===== config.mk =====
export PLATFORM = asap7
export DESIGN_NAME = dmem_arbiter
export DESIGN_NICKNAME = d
export VERILOG_FILES = /design/src/rtl/dmem_arbiter.sv
export SDC_FILE = /design/constraint.sdc
export NUM_CORES = 1
export LEC_CHECK = 0
export BUFFER_PORTS_ARGS = -buffer_cell BUFx4_ASAP7_75t_R
export CORE_UTILIZATION = 37
export CORNER = TC
export CTS_BUF_LIST = BUFx8_ASAP7_75t_R
export CTS_CLUSTER_SIZE = 12
export DETAILED_ROUTE_END_ITERATION = 7
export PLACE_DENSITY = 0.83
export SYNTH_ARGS = -nofsm -noshare
export SYNTH_HDL_FRONTEND = slang
export SYNTH_SLANG_ARGS = --single-unit

===== constraint.sdc =====
# times in ps, capacitances in fF
create_clock -name clock -period 290 [get_ports clock]
set_clock_uncertainty 5 [all_clocks]
set_input_delay 14.5 -clock clock [delete_from_list [all_inputs] [get_ports clock]]
set_output_delay 14.5 -clock clock [all_outputs]
set_load 10 [all_outputs]

===== src/rtl/dmem_arbiter.sv =====
// dmem_arbiter: shares one synchronous-read data memory (8-bit address,
// 16-bit data, 1-cycle read latency) between the CPU MEM stage and a host
// loader/debug port. The CPU has fixed priority. A host that has been refused
// for WAIT_LIMIT consecutive cycles wins the next arbitration. A locked host
// burst is broken after MAX_BURST grants while the CPU is waiting.
module dmem_arbiter #(
    parameter int WAIT_LIMIT = 4,   // 1..15
    parameter int MAX_BURST  = 8    // 1..15
) (
    input  logic        clock,
    input  logic        reset,
    // CPU channel
    input  logic        cpu_req,
    input  logic        cpu_we,
    input  logic [7:0]  cpu_addr,
    input  logic [15:0] cpu_wdata,
    output logic        cpu_gnt,
    output logic        cpu_rvalid,
    output logic [15:0] cpu_rdata,
    // Host channel
    input  logic        host_req,
    input  logic        host_we,
    input  logic [7:0]  host_addr,
    input  logic [15:0] host_wdata,
    input  logic        host_lock,
    output logic        host_gnt,
    output logic        host_rvalid,
    output logic [15:0] host_rdata,
    // Memory side
    output logic [7:0]  d_addr,
    output logic [15:0] d_dataout,
    output logic        d_we,
    input  logic [15:0] d_datain
);

    localparam logic [1:0] OWNER_NONE = 2'd0;
    localparam logic [1:0] OWNER_CPU  = 2'd1;
    localparam logic [1:0] OWNER_HOST = 2'd2;

    localparam logic [3:0] WAIT_LIM  = 4'(WAIT_LIMIT);
    localparam logic [3:0] BURST_LIM = 4'(MAX_BURST);
    localparam logic [3:0] CNT_MAX   = 4'hF;

    logic [1:0] owner_q, owner_d;
    logic [3:0] wait_cnt_q, wait_cnt_d;
    logic [3:0] burst_cnt_q, burst_cnt_d;
    logic       rd_pend_cpu_q, rd_pend_cpu_d;
    logic       rd_pend_host_q, rd_pend_host_d;

    logic lock_hold;
    logic host_starved;
    logic cpu_win;
    logic host_win;

    // Arbitration: locked host, then starved host, then CPU, then host.
    always_comb begin
        // Comparing with >= (not ==) keeps the lock breakable even if the
        // burst counter ran past the limit while the CPU was idle.
        lock_hold    = (owner_q == OWNER_HOST) && host_req && host_lock &&
                       !(cpu_req && (burst_cnt_q >= BURST_LIM));
        host_starved = host_req && (wait_cnt_q >= WAIT_LIM);
        host_win     = !reset && (lock_hold || host_starved || (host_req && !cpu_req));
        cpu_win      = !reset && cpu_req && !lock_hold && !host_starved;
    end

    // Route the winning channel onto the memory pins; idle drives zeros.
    always_comb begin
        d_addr    = '0;
        d_dataout = '0;
        d_we      = 1'b0;
        if (cpu_win) begin
            d_addr    = cpu_addr;
            d_dataout = cpu_wdata;
            d_we      = cpu_we;
        end else if (host_win) begin
            d_addr    = host_addr;
            d_dataout = host_wdata;
            d_we      = host_we;
        end
    end

    assign cpu_gnt     = cpu_win;
    assign host_gnt    = host_win;
    assign cpu_rvalid  = rd_pend_cpu_q && !reset;
    assign host_rvalid = rd_pend_host_q && !reset;
    assign cpu_rdata   = cpu_rvalid  ? d_datain : '0;
    assign host_rdata  = host_rvalid ? d_datain : '0;

    // Next-state for owner, saturating counters and read-return flags.
    always_comb begin
        owner_d = OWNER_NONE;
        if (cpu_win) begin
            owner_d = OWNER_CPU;
        end else if (host_win) begin
            owner_d = OWNER_HOST;
        end

        if (host_win || !host_req) begin
            wait_cnt_d = '0;
        end else if (wait_cnt_q != CNT_MAX) begin
            wait_cnt_d = wait_cnt_q + 4'd1;
        end else begin
            wait_cnt_d = wait_cnt_q;
        end

        if (host_win && host_lock) begin
            burst_cnt_d = (burst_cnt_q != CNT_MAX) ? burst_cnt_q + 4'd1 : burst_cnt_q;
        end else begin
            burst_cnt_d = '0;
        end

        rd_pend_cpu_d  = cpu_win && !cpu_we;
        rd_pend_host_d = host_win && !host_we;
    end

    // State registers with synchronous reset.
    always_ff @(posedge clock) begin
        if (reset) begin
            owner_q        <= OWNER_NONE;
            wait_cnt_q     <= '0;
            burst_cnt_q    <= '0;
            rd_pend_cpu_q  <= 1'b0;
            rd_pend_host_q <= 1'b0;
        end else begin
            owner_q        <= owner_d;
            wait_cnt_q     <= wait_cnt_d;
            burst_cnt_q    <= burst_cnt_d;
            rd_pend_cpu_q  <= rd_pend_cpu_d;
            rd_pend_host_q <= rd_pend_host_d;
        end
    end

endmodule


==> run_results.csv, run 1 <==
group,metric,value,unit
setup_path,cp_slowest_cell,"DFFHQNx1",
cts,clkTransAtPathRegs,12,ps
detailed_routing,vias,1858,
cts,cts_root_buf,"BUFx8",
setup_path,slowest_delay,48,ps
floorplan,die_h,8.349,um
sta,setup_viol,25,
setup_path,cp_max_fo,7,
detailed_routing,wl_m3,246,um
flow_run,cap_violations,0,
global_routing,grt_max_degree,28,
floorplan,die_x,8.349,um
placement,pre_cts_slack,32.46,ps
sta,fin_crit,298.9,ps
synthesis,synth_warnings,1,
placement,gp_congestion,0.5796,
floorplan,start_util,0.3801,
setup_path,path_buf_inv,3,
floorplan,dieArea,69.71,um2
detailed_routing,first_pass_iters,2,
min_path,hold_path_end,"owner_q[0]",
sta,setup_ws,-8.893,ps
cells_and_area,finalNetCount,340,
sta,rsz0062_at_grt,"true",
synthesis,syn_area,14.92,um2
cells_and_area,antenna_cells,0,
sta,worstMarginPinSlew,103.6,ps
cts,cts_buffer_depth,2,
cts,cts_max_level,1,
synthesis,synth.avg_cell_area,0.1213,um2
cells_and_area,fill_cells,167,
setup_path,rr_worst_depth,5,
floorplan,rows,23,
cells_and_area,layout_commonest_cell,"BUFx4",
synthesis,ys_types,24,
setup_path,cp-end-kind,"output port",
setup_path,timing.rr.start,"owner_q[1]",
detailed_routing,m4WireLength,108,um
floorplan,io-pin-count,132,
sta,relSlewSlack,0.6761,
min_path,hold_class,"in2reg",
synthesis,yosys_register_bits,12,
global_routing,globalRouteTotalUtil,0.1007,
global_routing,grt_pass1_vias,1848,
cts,cts_buffers,3,
sta,finalMaxSlewViolations,0,
synthesis,syn_inst,123,
detailed_routing,wl_per_cell,1.892,um
power,power_leakage,40.64,nW
cells_and_area,utilization,0.8242,
synthesis,seq_area_frac_synth,0.2346,
setup_path,crit_required,271,ps
setup_path,critPathArrivalTime,279,ps
detailed_routing,wl,594,um
cells_and_area,areaGrowthSynthToFinish,116.8,%
cts,clkLatencyLatePin,43,ps
synthesis,synth.net_count,194,
detailed_routing,vias_per_cell,5.917,
min_path,hold_depth,3,
status,violations,"setup timing",
detailed_routing,detail-route-antenna-nets,0,
status,status,"complete, but fails checks",
setup_path,crit_type,"reg2out",
power,ir_worst_vdd,0.002798,V
min_path,hp-start,"cpu_req",
power,power_density,7172,nW/um2
sta,hold_viol,0,
setup_path,critPathLaunchType,"register",
setup_path,r2r_slack,47,ps
cts,cts.sinks,12,
floorplan,core_area,39.23,um2
setup_path,crit_chain,"INVx1 > AND4x2 > AOI221x1 > BUFx3 > AO22x2 > BUFx6f",
sta,fin_crit_sh,1.031,
global_routing,grt_pass1_wl,866,um
detailed_routing,drc,0,
detailed_routing,m2_length,170,um
setup_path,path_delay_family,"buffers and inverters",
cells_and_area,mostFrequentLayoutCells,"BUFx4, AND2x2, BUFx6f",
sta,max_freq,3.346,GHz
setup_path,regToRegEndpoint,"burst_cnt_q[1]",
cells_and_area,layout-drive-gt1-share,0.8209,
cts,tritoncts,"done",
global_routing,gr-total-overflow,0,
placement,port_buffers,131,
detailed_routing,drt_iter0_markers,7,
placement,dp_hpwl,462.2,um
-- worst max-delay path by stage --
stage,startpoint,to,depth (start not counted)
finish,owner_q[1],d_dataout[15],6
CTS,owner_q[1],d_addr[7],6
detailed placement,wait_cnt_q[3],d_addr[5],5
floorplan,wait_cnt_q[2],d_addr[0],5
global placement,wait_cnt_q[2],d_dataout[8],5
global route,owner_q[1],d_addr[6],6
-- where the power goes --
part	switching (mW)	internal (mW)
combinational	0.0587	0.0567
clock	0.0182	0.0465
sequential	0.00105	0.0508
total	0.0780	0.154
-- synth_stat cells --
| cell type | instances | share of area |
|---|---|---|
| AND2x2 | 34 | 0.20 |
| AND3x1 | 4 | 0.023 |
| AND4x1 | 2 | 0.014 |
| AND4x2 | 1 | 0.0078 |
| AO22x2 | 25 | 0.24 |
| AO32x1 | 1 | 0.0078 |
| AO32x2 | 1 | 0.0088 |
| AOI21x1 | 2 | 0.016 |
| AOI221x1 | 2 | 0.027 |
| BUFx2 | 2 | 0.0098 |
| BUFx3 | 3 | 0.018 |
| BUFx4f | 2 | 0.016 |
| BUFx6f | 2 | 0.020 |
| DFFHQNx1 | 12 | 0.23 |
| INVx1 | 10 | 0.029 |
| NAND2x1 | 4 | 0.023 |
| NOR2x1 | 4 | 0.023 |
| OA211x2 | 2 | 0.016 |
| OA21x2 | 2 | 0.014 |
| OAI21x1 | 1 | 0.0078 |
| OR3x1 | 4 | 0.023 |
| OR4x1 | 1 | 0.0068 |
| OR4x2 | 1 | 0.0078 |
| TIELOx1 | 1 | 0.0029 |
-- cells by family (layout without fill, tap and decap cells) --
kind of cell	Yosys count	after routing	synth area share
DFF	12	12	0.2346
other	1	1	0.002933
buffers and inverters	19	163	0.09189
and+or+nand+nor	55	55	0.3294
AOI/OAI and AO/OA	36	37	0.3412
-- timing repair --
item	4_1_cts	5_1_grt
setup buffers	5	1
setup endpoints to repair	25	27
hold buffers	4	0
gates cloned	3	1
hold endpoints to repair	7	0
gates resized for setup	54	3
pin swaps	3	2
-- cell type report --
cell class                      count  area [um2]  area share
Tap cell                           46       1.341     0.04148
Clock buffer                        4      0.6998     0.02164
Inverter                           10      0.4374     0.01353
Multi-Input combinational cell     92       10.18      0.3147
Tie cell                            1     0.04374    0.001353
Timing Repair Buffer              149       16.14      0.4991
Sequential cell                    12       3.499      0.1082
-- state kept, by name (all words and copies together) (netlist names) --
signal,flops
burst_cnt_q,4
owner_q,2
rd_pend_cpu_q,1
rd_pend_host_q,1
wait_cnt_q,4
-- routing by layer --
layer,vias up,GRT usage,part of all wire
M7,-,0,0
M6,0,0,0
M5,0,0.05210,0.11
M4,68,0.08469,0.18
M3,175,0.1955,0.41
M2,885,0.1659,0.29
M1,730,-,-
-- worst reg2reg max path, stage delays in order (launching register included) --
cell and delay, ps:
DFFHQNx1 48, INVx1 11, AND4x2 38, AO32x1 61, BUFx3 39, AND4x1 31
-- metrics by stage --
step | std cells | power [mW] | area [um2] | setup TNS [ps] | hold slack, ps
2_1_floorplan | 123 | 0.1112 | 14.92 | 0 | 11.35
5_1_grt | 314 | 0.2359 | 32.34 | -320.9 | 7.487
3_3_place_gp | 296 | 0.1563 | 29.19 | 0 | 40.21
3_5_place_dp | 296 | 0.1565 | 29.19 | 0 | 40.02
4_1_cts | 312 | 0.2305 | 32.02 | -65.23 | 3.847
6_report | 314 | 0.2319 | 32.34 | -153.3 | 5.618
(Power assumes the default switching activity.)
==> run 2: changes to the inputs <==
==> constraint.sdc (replaced) <==
# times in ps, capacitances in fF
create_clock -name clock -period 290 [get_ports clock]
set_clock_uncertainty 5 [all_clocks]
set_input_delay 58 -clock clock [delete_from_list [all_inputs] [get_ports clock]]
set_output_delay 58 -clock clock [all_outputs]
set_load 10 [all_outputs]
==> run_results.csv, run 2 (synthesis gave the netlist of run 1 again) <==
group,metric,value,unit
detailed_routing,vias,1795,
cts,cts_max_level,1,
sta,finalMaxSlewViolations,0,
setup_path,cp_common_cell,"BUFx6f",
setup_path,path_buf_inv,3,
sta,worstMarginPinSlew,54.91,ps
sta,relSlewSlack,0.8284,
setup_path,path_delay_family,"compound AO/OA/AOI/OAI gates",
detailed_routing,vias_per_cell,5.627,
cts,tritoncts,"done",
setup_path,cp-end-kind,"output port",
setup_path,cp_max_fo,6,
setup_path,critPathArrivalTime,261,ps
floorplan,die_x,8.349,um
sta,hold_viol,0,
global_routing,gr-total-overflow,0,
cells_and_area,regArea,3.499,um2
cts,cts_root_buf,"BUFx8",
cts,cts.sinks,12,
sta,fin_crit_sh,1.118,
flow_run,cap_violations,0,
placement,dp_hpwl,462.7,um
cells_and_area,layout_commonest_cell,"BUFx4",
setup_path,cp_slowest_cell,"DFFHQNx1",
placement,place_area,30.41,um2
setup_path,crit_type,"reg2out",
global_routing,grt_pass1_vias,1791,
floorplan,die_h,8.349,um
cells_and_area,antenna_cells,0,
detailed_routing,wl_per_cell,1.850,um
setup_path,slowest_delay,54,ps
cts,cts_buffers,3,
global_routing,globalRouteTotalUtil,0.09841,
cells_and_area,multi_input_area,10.06,um2
cells_and_area,layout-drive-gt1-share,0.8278,
sta,max_freq,3.084,GHz
status,violations,"setup timing",
placement,gp_congestion,0.5500,
global_routing,grt_pass1_wl,854,um
cells_and_area,finalNetCount,345,
floorplan,start_util,0.3801,
placement,port_buffers,131,
power,power_leakage,43.10,nW
floorplan,rows,23,
power,ir_worst_vdd,0.002302,V
detailed_routing,detail-route-antenna-nets,0,
cells_and_area,mostFrequentLayoutCells,"BUFx4, BUFx6f, AND2x2",
detailed_routing,first_pass_iters,2,
cells_and_area,post-route-cell-area,33.43,um2
status,status,"complete, but fails checks",
cells_and_area,fill_cells,164,
floorplan,core_area,39.23,um2
setup_path,critPathLaunchType,"register",
sta,setup_viol,27,
setup_path,crit_chain,"AND3x1 > INVx1 > AO32x2 > BUFx6f > AO22x2 > BUFx6f",
power,power.total,0.2376,mW
cells_and_area,areaGrowthSynthToFinish,124.1,%
cells_and_area,reg_top3,"burst_cnt_q (4), wait_cnt_q (4), owner_q (2)",
sta,setup_ws,-34.22,ps
floorplan,io-pin-count,132,
detailed_routing,drt_iter0_markers,9,
power,power_density,7106,nW/um2
cts,cts_buffer_depth,2,
sta,fin_crit,324.2,ps
cts,clkLatencyLatePin,43,ps
sta,final.setup.tns,-862.8,ps
cts,clkTransAtPathRegs,12,ps
setup_path,crit_required,227,ps
min_path,hold_class,"in2reg",
floorplan,dieArea,69.71,um2
sta,rsz0062_at_grt,"true",
global_routing,grt_max_degree,29,
detailed_routing,wl,590,um
detailed_routing,drc,0,
[run 2: worst paths after layout]
path	startpoint	endpoint	slack [ps]	cells after the start
min	cpu_we	rd_pend_cpu_q	43	3
max reg2reg	owner_q[1]	burst_cnt_q[2]	38	7
max	wait_cnt_q[3]	d_dataout[13]	-34	6
min reg2reg	wait_cnt_q[1]	wait_cnt_q[1]	71	2
[run 2: power by group]
| group | leakage (nW) | internal (mW) | switching [mW] |
|---|---|---|---|
| clock network | 0.955 | 0.0465 | 0.0187 |
| registers | 2.67 | 0.0508 | 0.00105 |
| logic | 39.5 | 0.0609 | 0.0595 |
| total | 43.1 | 0.158 | 0.0793 |
[run 2: repair_timing]
item | 4_1_cts | 5_1_grt
gates resized for setup | 54 | 14
pin swaps | 1 | 16
cloned | 2 | 2
endpoints found under the setup margin | 27 | 27
hold buffers | 0 | 0
setup buffers | 2 | 1
[run 2: worst reg2reg max path, stage by stage, from the launching register on]
cell	delay, ps
DFFHQNx1	47
INVx1	11
AND4x2	39
AO32x2	46
BUFx6f	26
BUFx3	18
BUFx3	19
AND4x1	30
[run 2: per-layer routing]
layer / part of all wire / routed length [um] / up-vias / track usage
M1: - / - / 736 / -
M2: 0.30 / 177 / 829 / 0.1802
M3: 0.39 / 232 / 170 / 0.1767
M4: 0.19 / 113 / 60 / 0.08167
M5: 0.12 / 68 / 0 / 0.05019
M6: 0 / 0 / 0 / 0
M7: 0 / 0 / - / 0
[run 2: stage by stage]
stage | std cells | hold slack [ps] | utilization | setup slack [ps]
finish | 319 | 42.91 | 0.8521 | -34.22
global route | 319 | 42.95 | 0.8521 | -41.42
CTS | 316 | 42.62 | 0.8324 | -35.86
detailed placement | 308 | 70.30 | 0.7752 | -19.52
global placement | 308 | 69.80 | 0.7752 | -18.21
floorplan | 123 | 54.85 | - | 4.358
[run 2: layout make-up]
class	count	area share
timing repair buffer	155	0.5190
multi-input combinational	91	0.3009
sequential	12	0.1047
tap	46	0.04012
clock buffer	4	0.02093
inverter	10	0.01308
tie	1	0.001308
==> run 3: changes to the inputs <==
ABC_AREA = 1   (was not set)
CORE_UTILIZATION = 43   (was 37)
PLACE_DENSITY = 0.85   (was 0.83)
==> run_results.csv, run 3 <==
group,metric,value,unit
setup_path,crit_required,227,ps
global_routing,grt_pass1_wl,1219,um
power,power_density,6486,nW/um2
cells_and_area,regArea,3.499,um2
detailed_routing,vias,2307,
sta,fin_crit_sh,1.136,
global_routing,grt_pass1_vias,2379,
sta,relSlewSlack,0.8342,
cells_and_area,layout-drive-gt1-share,0.6882,
placement,dp.cells,375,
cts,cts_buffers,3,
floorplan,io-pin-count,132,
cells_and_area,layoutNonFillerInstCount,390,
cts,tritoncts,"done",
setup_path,critPathLaunchType,"register",
min_path,hold_class,"in2reg",
sta,worstMarginPinSlew,53.05,ps
cells_and_area,post-route-cell-area,43.13,um2
detailed_routing,wl_per_cell,2.187,um
cells_and_area,fill_cells,145,
placement,pre_cts_slack,-15.06,ps
setup_path,crit_type,"reg2out",
cells_and_area,areaGrowthSynthToFinish,105.3,%
placement,gp_congestion,0.5750,
synthesis,synth.net_count,258,
status,status,"complete, but fails checks",
cells_and_area,multi_input_area,17.15,um2
cells_and_area,antenna_cells,0,
floorplan,rows,25,
status,violations,"setup timing",
sta,hold_viol,0,
cts,clkLatencyLatePin,43,ps
floorplan,die_h,8.989,um
placement,place_area,36.32,um2
synthesis,yosys-top-cells-area,"NAND3x1, DFFHQNx1, AND2x2",
placement,port_buffers,131,
cts,cts_max_level,1,
synthesis,synthMostInstantiatedCell,"AND2x2",
cells_and_area,finalNetCount,412,
synthesis,ys_top_cells_by_count,"AND2x2, INVx1, OAI21x1, NAND3x1, NOR2x1",
power,p_int,0.1692,mW
floorplan,start_util,0.4503,
sta,rsz0062_at_grt,"true",
floorplan,dieArea,80.80,um2
detailed_routing,wl,853,um
sta,setup_viol,27,
power,ir_worst_vdd,0.001917,V
synthesis,seq_area_frac_synth,0.1666,
synthesis,syn_inst,187,
placement,dp_hpwl,535.5,um
setup_path,cp-end-kind,"output port",
synthesis,yosys_register_bits,12,
cts,cts_buffer_depth,2,
detailed_routing,m2_length,278,um
detailed_routing,vias_per_cell,5.915,
flow_run,cap_violations,0,
global_routing,globalRouteTotalUtil,0.1238,
global_routing,grt_max_degree,19,
cts,holdBufCountCts,0,
setup_path,cp_max_fo,6,
power,combPwrFrac,0.583,
cts,cts.sinks,12,
detailed_routing,m4WireLength,99,um
detailed_routing,first_pass_iters,4,
cells_and_area,layout_commonest_cell,"BUFx4",
detailed_routing,drt_iter0_markers,46,
setup_path,critPathArrivalTime,266,ps
synthesis,syn_area,21.01,um2
floorplan,core_area,46.66,um2
synthesis,async_flop_share,0,
detailed_routing,wl_m3,423,um
cts,cts_root_buf,"BUFx8",
power,power_switching,0.1105,mW
power,power_leakage,50.08,nW
cells_and_area,mostFrequentLayoutCells,"BUFx4, AND2x2, BUFx6f",
detailed_routing,drc,0,
synthesis,synth_warnings,1,
synthesis,ys_types,21,
floorplan,die_x,8.989,um
power,p_seq_frac,0.187,
power,swShare,0.3950,
power,clock_power_share,0.231,
sta,finalMaxSlewViolations,0,
synthesis,synth_largest_area_cell,"NAND3x1",
sta,max_freq,3.036,GHz
global_routing,gr-total-overflow,0,
sta,setup_ws,-39.40,ps
detailed_routing,detail-route-antenna-nets,0,
synthesis,synth_top_area_share,0.1985,
synthesis,synth.avg_cell_area,0.1124,um2
synthesis,ys.flop_type,"DFFHQNx1",
cells_and_area,reg_top3,"burst_cnt_q (4), wait_cnt_q (4), owner_q (2)",
sta,fin_crit,329.4,ps
cts,clkTransAtPathRegs,12,ps
-- run 3: changes by cell type after synthesis, moves of 4 or more --
cell,delta
OAI21x1,+26
INVx1,+25
AO22x2,-25
INVx2,+4
AND3x1,-4
OR3x1,-4
NOR3x1,+4
NAND3x1,+26
NOR2x1,+12
-- run 3: cells by family (layout without fill, tap and decap cells) --
logic type             Yosys count  after routing  share of synthesized area
AO/OA/AOI/OAI                   33             33                     0.1839
XOR/XNOR                         1              1                   0.007634
buffers and inverters           50            203                     0.1554
flip-flops                      12             12                     0.1666
other                            1              1                   0.002082
AND/OR/NAND/NOR                 90             90                     0.4844
-- run 3: final timing paths --
| kind | from | endpoint | slack (ps) | cells after the start |
|---|---|---|---|---|
| worst max register to register | owner_q[1] | wait_cnt_q[0] | 50 | 9 |
| worst min register to register | wait_cnt_q[0] | wait_cnt_q[0] | 77 | 2 |
| worst min-delay path | host_we | rd_pend_host_q | 31 | 2 |
| worst max-delay path | wait_cnt_q[3] | d_addr[4] | -39 | 7 |
-- run 3: power groups by stage --
stage	clock network (mW)	logic, mW	registers (mW)
after floorplan	0	0.0794	0.0533
final	0.0645	0.163	0.0522
after global routing	0.0656	0.167	0.0522
after CTS	0.0637	0.158	0.0521
after global placement	0	0.130	0.0533
after detailed placement	0	0.131	0.0534
-- run 3: stage by stage --
step	TNS (ps)	utilization	power, mW	hold WS (ps)
after floorplan	0	-	0.1327	49.06
after global placement	-320.6	0.7784	0.1833	65.36
after detailed placement	-358.9	0.7784	0.1840	67.72
after CTS	-732.5	0.9100	0.2736	29.14
after global routing	-1119	0.9244	0.2845	31.21
final	-933.1	0.9244	0.2797	31.26
-- run 3: critical path: stages (launching register included) --
cell and delay (ps):
DFFHQNx1 62, AOI21x1 27, AOI21x1 21, BUFx6f 26, BUFx12f 23, NAND3x2 15, OAI21x1 17, BUFx6f 26
-- run 3: repair_timing --
item,CTS,global route
endpoints found under the setup margin,27,27
resized for setup,84,6
gates cloned,1,0
hold endpoints to repair,0,0
pin swaps,2,6
setup buffers,8,2
-- run 3: cell type report --
type                       count  share of cell area
tap                           50             0.03381
sequential                    12             0.08114
multi-input combinational    124              0.3976
timing repair buffer         159              0.4270
tie                            1            0.001014
inverter                      40             0.04327
clock buffer                   4             0.01623
-- run 3: layer usage --
layer / track usage / part of all wire / up-vias
M2: 0.2397 / 0.33 / 1187
M1: - / - / 863
M6: 0 / 0 / 0
M3: 0.2532 / 0.50 / 193
M7: 0 / 0 / -
M4: 0.05194 / 0.12 / 64
M5: 0.05659 / 0.060 / 0
